[src/rtl/uart_transmitter.sv]
// 8N1 UART transmitter: a byte accepted through a valid/ready handshake is serialised LSB first.
// A one-entry holding register lets the next byte queue up behind a running frame, so frames can run back to back.
module uart_transmitter #(
  parameter int CLKS_PER_BIT = 5208
) (
  input  logic       clk,
  input  logic       reset,
  input  logic       tx_valid,
  input  logic [7:0] tx_byte,
  output logic       tx_ready,
  output logic       tx_serial,
  output logic       tx_active,
  output logic       completeBit
);

  localparam int            CW       = $clog2(CLKS_PER_BIT);
  localparam logic [CW-1:0] CNT_LAST = CW'(CLKS_PER_BIT - 1);

  typedef enum logic [1:0] {IDLE, START, DATA, STOP} state_t;

  state_t        state;
  logic [CW-1:0] bit_cnt;
  logic [2:0]    bit_idx;
  logic [7:0]    shift_reg;
  logic [7:0]    hold_reg;
  logic          hold_full;

  logic accept;
  logic bit_done;
  logic stop_done;
  logic hold_load;

  assign accept    = tx_valid && tx_ready;
  assign bit_done  = (bit_cnt == CNT_LAST);
  assign stop_done = (state == STOP) && bit_done;
  // On the final STOP cycle an accepted byte goes straight to the shifter instead of the holding register.
  assign hold_load = accept && (state != IDLE) && !stop_done;

  always_ff @(posedge clk) begin
    if (reset) begin
      state       <= IDLE;
      bit_cnt     <= '0;
      bit_idx     <= '0;
      shift_reg   <= '0;
      hold_reg    <= '0;
      hold_full   <= 1'b0;
      tx_serial   <= 1'b1;
      tx_active   <= 1'b0;
      tx_ready    <= 1'b1;
      completeBit <= 1'b0;
    end else begin
      completeBit <= stop_done;
      // Falls in the accept cycle, but rises only one cycle after the holding register drains.
      tx_ready    <= !(hold_full || hold_load);

      if (hold_load) begin
        hold_reg  <= tx_byte;
        hold_full <= 1'b1;
      end

      case (state)
        IDLE: begin
          bit_cnt   <= '0;
          bit_idx   <= '0;
          tx_serial <= 1'b1;
          tx_active <= 1'b0;
          if (accept) begin
            shift_reg <= tx_byte;
            state     <= START;
            tx_serial <= 1'b0;
            tx_active <= 1'b1;
          end
        end

        START: begin
          if (bit_done) begin
            bit_cnt   <= '0;
            state     <= DATA;
            tx_serial <= shift_reg[0];
          end else begin
            bit_cnt <= bit_cnt + 1'b1;
          end
        end

        DATA: begin
          if (bit_done) begin
            bit_cnt <= '0;
            if (bit_idx == 3'd7) begin
              bit_idx   <= '0;
              state     <= STOP;
              tx_serial <= 1'b1;
            end else begin
              bit_idx   <= bit_idx + 3'd1;
              shift_reg <= shift_reg >> 1;
              tx_serial <= shift_reg[1];
            end
          end else begin
            bit_cnt <= bit_cnt + 1'b1;
          end
        end

        STOP: begin
          if (bit_done) begin
            bit_cnt <= '0;
            if (hold_full) begin
              shift_reg <= hold_reg;
              hold_full <= 1'b0;
              state     <= START;
              tx_serial <= 1'b0;
            end else if (accept) begin
              shift_reg <= tx_byte;
              state     <= START;
              tx_serial <= 1'b0;
            end else begin
              state     <= IDLE;
              tx_serial <= 1'b1;
              tx_active <= 1'b0;
            end
          end else begin
            bit_cnt <= bit_cnt + 1'b1;
          end
        end

        default: begin
          state     <= IDLE;
          tx_serial <= 1'b1;
          tx_active <= 1'b0;
        end
      endcase
    end
  end

endmodule

[config.mk]
export PLATFORM = asap7
export DESIGN_NAME = uart_transmitter
export DESIGN_NICKNAME = d
export VERILOG_FILES = /design/src/rtl/uart_transmitter.sv
export SDC_FILE = /design/constraint.sdc
export NUM_CORES = 1
export LEC_CHECK = 0
export BUFFER_PORTS_ARGS = -buffer_cell BUFx4_ASAP7_75t_R
export CAP_MARGIN = 10
export CELL_PAD_IN_SITES_DETAIL_PLACEMENT = 1
export CELL_PAD_IN_SITES_GLOBAL_PLACEMENT = 1
export CORE_MARGIN = 1.2
export CORE_UTILIZATION = 45
export CORNER = TC
export CTS_BUF_LIST = BUFx8_ASAP7_75t_R
export DETAILED_ROUTE_END_ITERATION = 7
export PLACE_DENSITY = 0.87
export RECOVER_POWER = 50
export SLEW_MARGIN = 10
export SYNTH_ARGS = -nofsm -noshare
export SYNTH_HDL_FRONTEND = slang
export SYNTH_SLANG_ARGS = --single-unit
[constraint.sdc]
# times in ps, capacitances in fF
create_clock -name clk -period 270 [get_ports clk]
set_input_delay 40.5 -clock clk [delete_from_list [all_inputs] [get_ports clk]]
set_output_delay 40.5 -clock clk [all_outputs]
set_load 1 [all_outputs]
==> impl_metrics.yaml, run 1 <==
run_status:
  status: "complete, no violations"
placed_design:
  place.gp.congestion: 0.563
  pre_cts_ws_ps: -6.57
  hpwl_um: 386
  port_buffers: 14
route:
  avgViaCountPerCell: 6.80
  post_drt_wl_per_cell_um: 1.86
  vias: 1971
  first_pass_iters: 4
  drc: 0
  ant_nets: 0
  wl_um: 540
  drtIter0Drc: 41
yosys:
  synthAdderAreaFrac_pct: 0
  ys_seq_elements: 39
  async_flop_share_pct: 0
  netlist_instances: 200
  synth_xor_area_share_pct: 1.22
  ys_types: 32
  synthSimpleGateAreaFrac_pct: 23.8
  syn_area_um2: 27.6
  synth.yosys.seq_area_share_pct: 41.3
  synth_commonest_cells: "DFFHQNx1, INVx1, NAND2x1"
  synth.most_common_cell: "DFFHQNx1"
  synth.top_cells.by_area: "DFFHQNx1, NAND2x1, OA211x2, OA222x2, OR3x1"
  yosysTopAreaCell: "DFFHQNx1"
  syn-num-nets: 211
  synth_top_area_share_pct: 41.3
  synth_warnings: 1
  ys.flop_type: "DFFHQNx1"
  synth_comb_area_leader: "compound AO/OA/AOI/OAI gates"
  synth_compound_area_share_pct: 26.5
  synth_area_per_cell_um2: 0.138
finish:
  drive_above_1_share_pct: 37.2
  n_fill_cell: 393
  nets: 245
  antenna_cells: 0
  syn_to_final_growth_pct: 19.7
  largest_reg_flops: 13
sta:
  tightestPinTransition_ps: 84.6
  layout_min_cycle_time_ps: 264
  relSlewSlack_pct: 73.6
  slew_viol_final: 0
  clock_skew_ps: 2.49
  min_period_over_period_pct: 97.8
  hold_viol: 0
  grt_setup_unrepaired: "no"
  fin_ws_ps: 5.83
  fmax_mhz: 3790
  hold_ws_ps: 18.7
  setup_violations: 0
power:
  p_leak_nw: 30.0
  power_density_nw_per_um2: 12300
  ir_drop_v: 0.00378
setup_path:
  critPathMaxStageDelay_ps: 64
  critPathKind: "flip-flop to flip-flop"
  slowest_stage: "DFFHQNx1"
  crit_path_cell_trace: "OR4x1, OR3x1, OA21x2, OR3x1, BUFx6f, OAI22x1"
  crit_path_end_kind: "flip-flop"
  worstPathBufferInverterCount: 1
  worstPathArrival_ps: 299
  worstPathMaxFanout: 8
  critPathLaunchType: "flip-flop"
  startpoint: "bit_cnt[1]"
  cp.required_ps: 304
  crit_family: "simple AND/OR/NAND/NOR gates"
  r2r-start: "bit_cnt[1]"
  critPathMostFrequentCell: "OR3x1"
cts:
  clkTransAtPathRegs_ps: 16
  cts_tree: "built"
  cts.sinks: 39
  numCtsBuffers: 5
  postCtsHoldBufs: 0
  htreeDepth: 2
  insertion_delay_ps: 48
  cts_root_buf: "BUFx8"
  clk_path_buf_depth: 2
global_routing:
  grt_pass1_wl_um: 892
  gr-total-overflow: 0
  first_global_vias: 1919
  grt_max_degree: 15
  grt.total_usage_pct: 6.78
floorplan:
  fp.dieH_um: 10.2
  fp-row-count: 28
  die_w_um: 10.2
  core_um2: 58.8
  ioPinCount: 15
  die_area_um2: 105
  initial_core_util_pct: 46.9
run:
  drv_cap: 0
worst_hold_path:
  hp-class: "input port to flip-flop"
  min-delay-start: "reset"
## routing by layer
| layer | GRT usage (%) | routed length, um |
|---|---|---|
| M5 | 2.19 | 14 |
| M6 | 0 | 0 |
| M2 | 15.3 | 221 |
| M3 | 13.4 | 269 |
| M4 | 1.95 | 35 |
| M7 | 0 | 0 |
## area by class of cell
cell class                      instances  area, um^2  share of cell area, %
Timing Repair Buffer                   37        3.62                   11.0
Sequential cell                        39        11.4                   34.5
Multi-Input combinational cell        128        14.3                   43.4
Clock buffer                            5       0.875                   2.65
Inverter                               23        1.01                   3.05
Tap cell                               56        1.63                   4.95
Clock inverter                          2       0.160                  0.486
## report_power, final
group          switching [mW]  total (mW)  internal [mW]
Clock                  0.0610       0.127         0.0664
Sequential            0.00896       0.199          0.190
Combinational          0.0394      0.0789         0.0395
## worst paths after layout
path | cells past startpoint | slack (ps) | end
worst max-delay path | 6 | 6 | shift_reg[5]
worst min-delay path | 2 | 19 | bit_idx[2]
worst max register to register | 6 | 6 | shift_reg[5]
worst min register to register | 1 | 51 | shift_reg[3]
## per-stage QoR
stage          instances  utilization, %  setup TNS (ps)  cell area (um^2)  total power [mW]
3_3_place_gp         275            52.8               0              31.1             0.278
3_5_place_dp         275            52.8            -101              31.1             0.279
4_1_cts              286            55.3               0              32.5             0.406
5_1_grt              290            56.1               0              33.0             0.416
6_report             290            56.1               0              33.0             0.406
2_1_floorplan        200               -           -2.53              27.6             0.265
## kinds of logic after synthesis
group,after synthesis
AOI/OAI and AO/OA,55
xor gates and xnor gates,2
buffers and inverters,33
DFF,39
and+or+nand+nor,71
## what timing repair did
action                                  in CTS  in global routing
pin swaps                                    1                  0
hold endpoints to repair                     0                  0
setup buffers                                4                  4
gates resized for setup                      0                  2
cloned                                       0                  0
endpoints found under the setup margin      19                 18
## placed cells by master, fill, tap and decap left out, types with 2 or more instances in the layout
master | Yosys | routed
DFFHQNx1 | 39 | 39
INVx1 | 23 | 23
NAND2x1 | 21 | 21
BUFx3 | 2 | 20
OR3x1 | 14 | 14
OA211x2 | 14 | 14
BUFx4 | 0 | 14
AND3x1 | 12 | 12
AND2x2 | 9 | 9
OAI22x1 | 8 | 8
OA222x2 | 7 | 7
OAI21x1 | 6 | 6
OA21x2 | 5 | 5
BUFx8 | 0 | 5
OR4x1 | 4 | 4
AOI211x1 | 4 | 4
NOR2x1 | 3 | 3
AO32x1 | 3 | 3
BUFx6f | 2 | 3
OR5x1 | 2 | 2
AOI21x1 | 2 | 2
AND5x1 | 2 | 2
AO21x1 | 3 | 2
Power figures use the tool's default switching activity.
==> run 2: changes to the inputs <==
--- a/config.mk
+++ b/config.mk
@@ -10,11 +10,11 @@
 export CELL_PAD_IN_SITES_DETAIL_PLACEMENT = 1
 export CELL_PAD_IN_SITES_GLOBAL_PLACEMENT = 1
 export CORE_MARGIN = 1.2
-export CORE_UTILIZATION = 45
+export CORE_UTILIZATION = 43
 export CORNER = TC
-export CTS_BUF_LIST = BUFx8_ASAP7_75t_R
+export CTS_CLUSTER_DIAMETER = 8
 export DETAILED_ROUTE_END_ITERATION = 7
-export PLACE_DENSITY = 0.87
+export PLACE_DENSITY = 0.84
 export RECOVER_POWER = 50
 export SLEW_MARGIN = 10
 export SYNTH_ARGS = -nofsm -noshare
==> constraint.sdc (replaced) <==
# times in ps, capacitances in fF
create_clock -name clk -period 270 [get_ports clk]
set_input_delay 40.5 -clock clk [delete_from_list [all_inputs] [get_ports clk]]
set_output_delay 40.5 -clock clk [all_outputs]
set_load 2 [all_outputs]
==> run 2 against run 1 <==
Effect of this change: count of clock-buffer cells in the layout grew 3; sequential power is essentially flat; worst hold slack lost 12 ps; combinational power shrank 2%; final cell count grew 0.34%.
==> impl_metrics.yaml, run 2 (synthesis gave the netlist of run 1 again) <==
floorplan:
  fp-row-count: 29
  initial_core_util_pct: 44.3
  core_um2: 62.2
  fp.dieH_um: 10.4
  die_area_um2: 108
  die_w_um: 10.4
  ioPinCount: 15
route:
  drc: 0
  ant_nets: 0
  post_drt_wl_per_cell_um: 1.78
  wl_um: 518
  first_pass_iters: 3
  drtIter0Drc: 69
  vias: 1981
  avgViaCountPerCell: 6.81
setup_path:
  crit_path_end_kind: "flip-flop"
  critPathLaunchType: "flip-flop"
  critPathKind: "flip-flop to flip-flop"
  worstPathArrival_ps: 306
  worstPathMaxFanout: 4
  r2r_cells: 5
  startpoint: "bit_cnt[3]"
  cp.required_ps: 313
  r2r-start: "bit_cnt[3]"
worst_hold_path:
  holdPathStages: 2
  hp-class: "input port to flip-flop"
  min-delay-start: "reset"
global_routing:
  grt_max_degree: 18
  grt_pass1_wl_um: 891
  gr-total-overflow: 0
  first_global_vias: 1962
  grt.total_usage_pct: 6.23
power:
  p_comb_share_pct: 18.9
  p_clk_share_pct: 32.6
  swShare_pct: 26.1
  power_density_nw_per_um2: 12400
  p_int_mw: 0.301
  pwr-share-seq_pct: 48.5
  p_leak_nw: 29.7
  ir_drop_v: 0.00228
  p_sw_mw: 0.106
  totalPowerFinal_mw: 0.407
finish:
  antenna_cells: 0
  final_util_pct: 52.8
  final_common_cell: "DFFHQNx1"
  syn_to_final_growth_pct: 19.0
  layout_common_cells: "DFFHQNx1, INVx1, NAND2x1"
  largest_reg_flops: 13
  drive_above_1_share_pct: 36.9
  nets: 243
sta:
  grt_setup_unrepaired: "no"
  layout_min_cycle_time_ps: 263
  setup_violations: 0
  slew_viol_final: 0
  fmax_mhz: 3810
  tightestPinTransition_ps: 87.8
  clock_skew_ps: 4.53
  relSlewSlack_pct: 72.5
  hold_viol: 0
  min_period_over_period_pct: 97.3
placed_design:
  port_buffers: 14
  place.gp.congestion: 0.561
  hpwl_um: 382
cts:
  clk_path_buf_depth: 2
  clkTransAtPathRegs_ps: 37
  cts_tree: "built"
  insertion_delay_ps: 54
  postCtsHoldBufs: 0
  cts_root_buf: "BUFx2"
  htreeDepth: 2
  cts.sinks: 39
  numCtsBuffers: 5
run_status:
  status: "complete, no violations"
run:
  drv_cap: 0
[run 2: critical path: stages (launching register included)]
cell and delay, ps:
DFFHQNx1 71, OR4x1 55, OR4x2 50, OR3x1 38, XNOR2x1 17, AND2x4 21
[run 2: path summary, 6_finish.rpt]
check / endpoint / slack, ps
worst max register to register: bit_cnt[12] / 7
worst max-delay path: bit_cnt[12] / 7
worst min-delay path: tx_active / 6
worst min register to register: shift_reg[2] / 50
[run 2: final cells by class]
| cell class | instances | area [um^2] |
|---|---|---|
| Fill cell | 418 | 29.3 |
| Multi-Input combinational cell | 128 | 14.2 |
| Sequential cell | 39 | 11.4 |
| Timing Repair Buffer | 35 | 3.44 |
| Tap cell | 58 | 1.69 |
| Clock buffer | 8 | 1.08 |
| Inverter | 23 | 1.02 |
[run 2: per-layer routing]
layer | GRT usage, % | wire length, um | vias to the layer above
M7 | 0 | 0 | -
M6 | 0 | 0 | 0
M5 | 1.95 | 13 | 0
M4 | 1.76 | 32 | 13
M3 | 12.7 | 264 | 100
M2 | 13.9 | 208 | 1079
M1 | - | - | 789
[run 2: metrics by stage]
step           TNS, ps  hold slack [ps]  instance area, um^2  cells  worst slack (ps)
2_1_floorplan    -2.53             49.9                 27.6    200             -2.53
3_3_place_gp         0             51.2                 31.5    281              11.2
3_5_place_dp         0             51.9                 31.5    281              8.02
4_1_cts              0             5.96                 32.5    289              3.79
5_1_grt              0             4.03                 32.8    291             0.273
6_report             0             6.37                 32.8    291              7.25
[run 2: power groups by stage]
stage                     registers, mW  clock network (mW)  logic, mW
final                             0.197               0.133     0.0771
after global placement            0.205                   0     0.0750
after detailed placement          0.205                   0     0.0756
after CTS                         0.197               0.133     0.0759
after floorplan                   0.204                   0     0.0614
after global routing              0.198               0.139     0.0813
[run 2: repair_timing]
item,CTS,global route
endpoints found under the setup margin,0,17
setup buffers,0,2
gates resized for setup,0,2
==> run 3: changes to the inputs <==
--- a/config.mk
+++ b/config.mk
@@ -14,6 +14,7 @@
 export CORNER = TC
 export CTS_CLUSTER_DIAMETER = 8
 export DETAILED_ROUTE_END_ITERATION = 7
+export GPL_TIMING_DRIVEN = 1
 export PLACE_DENSITY = 0.84
 export RECOVER_POWER = 50
 export SLEW_MARGIN = 10
==> constraint.sdc (replaced) <==
# times in ps, capacitances in fF
create_clock -name clk -period 230 [get_ports clk]
set_input_delay 34.5 -clock clk [delete_from_list [all_inputs] [get_ports clk]]
set_output_delay 34.5 -clock clk [all_outputs]
set_load 2 [all_outputs]
==> run 3 against run 2 <==
Effect of this change: the run now ends with negative setup slack unresolved; critical path type unchanged; sequential share of layout area decreased by 3.0 points; total power grew 12%; cell area up 9.4%; sequential power increased by 17%; maximum frequency up 2.0%; combinational power is 39% higher; worst hold slack better by 4.6 ps; clock power shrank 11%; critical path depth is 1 higher.
==> impl_metrics.yaml, run 3 (synthesis gave the netlist of run 1 again) <==
finish:
  n_fill_cell: 448
  largest_reg_flops: 13
  final_util_pct: 57.7
  antenna_cells: 0
  regArea_um2: 11.4
  syn_to_final_growth_pct: 30.2
  nets: 274
  layout_common_cells: "BUFx3, DFFHQNx1, INVx1"
  multi_input_area_um2: 14.5
  instances_no_fill: 322
  drive_above_1_share_pct: 45.5
  final_common_cell: "BUFx3"
setup_path:
  critPathLaunchType: "flip-flop"
  critPathKind: "flip-flop to flip-flop"
  crit_family: "simple AND/OR/NAND/NOR gates"
  cp.required_ps: 269
  crit_path_end_kind: "flip-flop"
  worstPathArrival_ps: 297
  worstPathBufferInverterCount: 1
  critPathMostFrequentCell: "OR3x1"
  critPathMaxStageDelay_ps: 65
  slowest_stage: "DFFHQNx1"
  crit_path_cell_trace: "OR4x1, OR3x1, OA21x2, OR3x1, BUFx6f, OAI22x1"
  worstPathMaxFanout: 8
floorplan:
  fp-row-count: 29
  fp.dieH_um: 10.4
  die_w_um: 10.4
  die_area_um2: 108
  initial_core_util_pct: 44.3
  core_um2: 62.2
  ioPinCount: 15
placed_design:
  place.gp.congestion: 0.579
  hpwl_um: 420
  pre_cts_ws_ps: -25.0
  port_buffers: 14
  post-place-cells: 306
route:
  vias: 2101
  wl_um: 576
  post_drt_wl_per_cell_um: 1.79
  drc: 0
  drtIter0Drc: 59
  avgViaCountPerCell: 6.52
  ant_nets: 0
  first_pass_iters: 3
global_routing:
  grt.total_usage_pct: 6.94
  grt_pass1_wl_um: 986
  first_global_vias: 2123
  gr-total-overflow: 0
  grt_max_degree: 14
sta:
  setup_violations: 25
  grt_setup_unrepaired: "yes"
  layout_min_cycle_time_ps: 258
  clock_skew_ps: 6.26
  tightestPinTransition_ps: 63.0
  slew_viol_final: 0
  hold_viol: 0
  fmax_mhz: 3880
  min_period_over_period_pct: 112
  fin_ws_ps: -27.5
  relSlewSlack_pct: 80.3
run_status:
  status: "complete, but fails checks"
  violations: "negative setup slack"
power:
  p_leak_nw: 36.4
  power_density_nw_per_um2: 12700
  ir_drop_v: 0.00323
  totalPowerFinal_mw: 0.456
cts:
  cts.sinks: 39
  clk_path_buf_depth: 2
  cts_tree: "built"
  cts_root_buf: "BUFx2"
  htreeDepth: 2
  numCtsBuffers: 5
  clkTransAtPathRegs_ps: 43
  insertion_delay_ps: 56
run:
  drv_cap: 0
worst_hold_path:
  hp-class: "input port to flip-flop"
==> run 3: cell count changes in the layout (fill, tap and decap cells not counted), moves of 2 or more <==
cell	before	now
NAND2x2	0	2
NAND2x1	21	19
BUFx6f	3	10
BUFx3	18	41
==> run 3: power breakdown <==
part / internal [mW] / total (mW) / leakage [nW] / switching, mW
logic: 0.0559 / 0.107 / 26.9 / 0.0506
registers: 0.221 / 0.231 / 8.64 / 0.0102
clock network: 0.0450 / 0.118 / 0.853 / 0.0733
total: 0.322 / 0.456 / 36.4 / 0.134
==> run 3: cell type report <==
type                       instances  area share, %
clock inverter                     2          0.488
inverter                          23           2.80
timing repair buffer              66           18.2
multi-input combinational        128           40.5
clock buffer                       6           1.58
tap                               58           4.71
sequential                        39           31.7
==> run 3: path summary, 6_finish.rpt <==
path | from | to | slack, ps | cells past startpoint
setup / recovery | bit_cnt[2] | shift_reg[7] | -28 | 6
hold / removal | tx_byte[2] | hold_reg[2] | 11 | 2
setup reg to reg | bit_cnt[2] | shift_reg[7] | -28 | 6
hold reg to reg | shift_reg[4] | shift_reg[4] | 50 | 1
==> run 3: through the flow <==
stage               area (um^2)  hold WS [ps]  setup TNS [ps]
detailed placement         34.0          51.7            -469
CTS                        35.6          9.83            -473
global route               35.9          6.71            -731
finish                     35.9          11.0            -502
floorplan                  27.7          49.7            -705
global placement           34.0          51.1            -428
==> run 3: repair_timing <==
action | in CTS | in global routing
endpoints found under the setup margin | 26 | 31
pin swaps | 19 | 17
setup buffers | 7 | 1
endpoints found under the hold margin | 4 | 0
hold buffers | 1 | 0
gates resized for setup | 2 | 8
cloned | 0 | 0
==> run 3: metal layers <==
layer  vias to the layer above  GRT usage [%]  wire length [um]
M1                         850              -                 -
M2                        1149           15.2               229
M3                          76           14.3               293
M4                          24           1.32                29
M5                           2           2.78                23
M6                           0              0                 0
M7                           -              0                 0
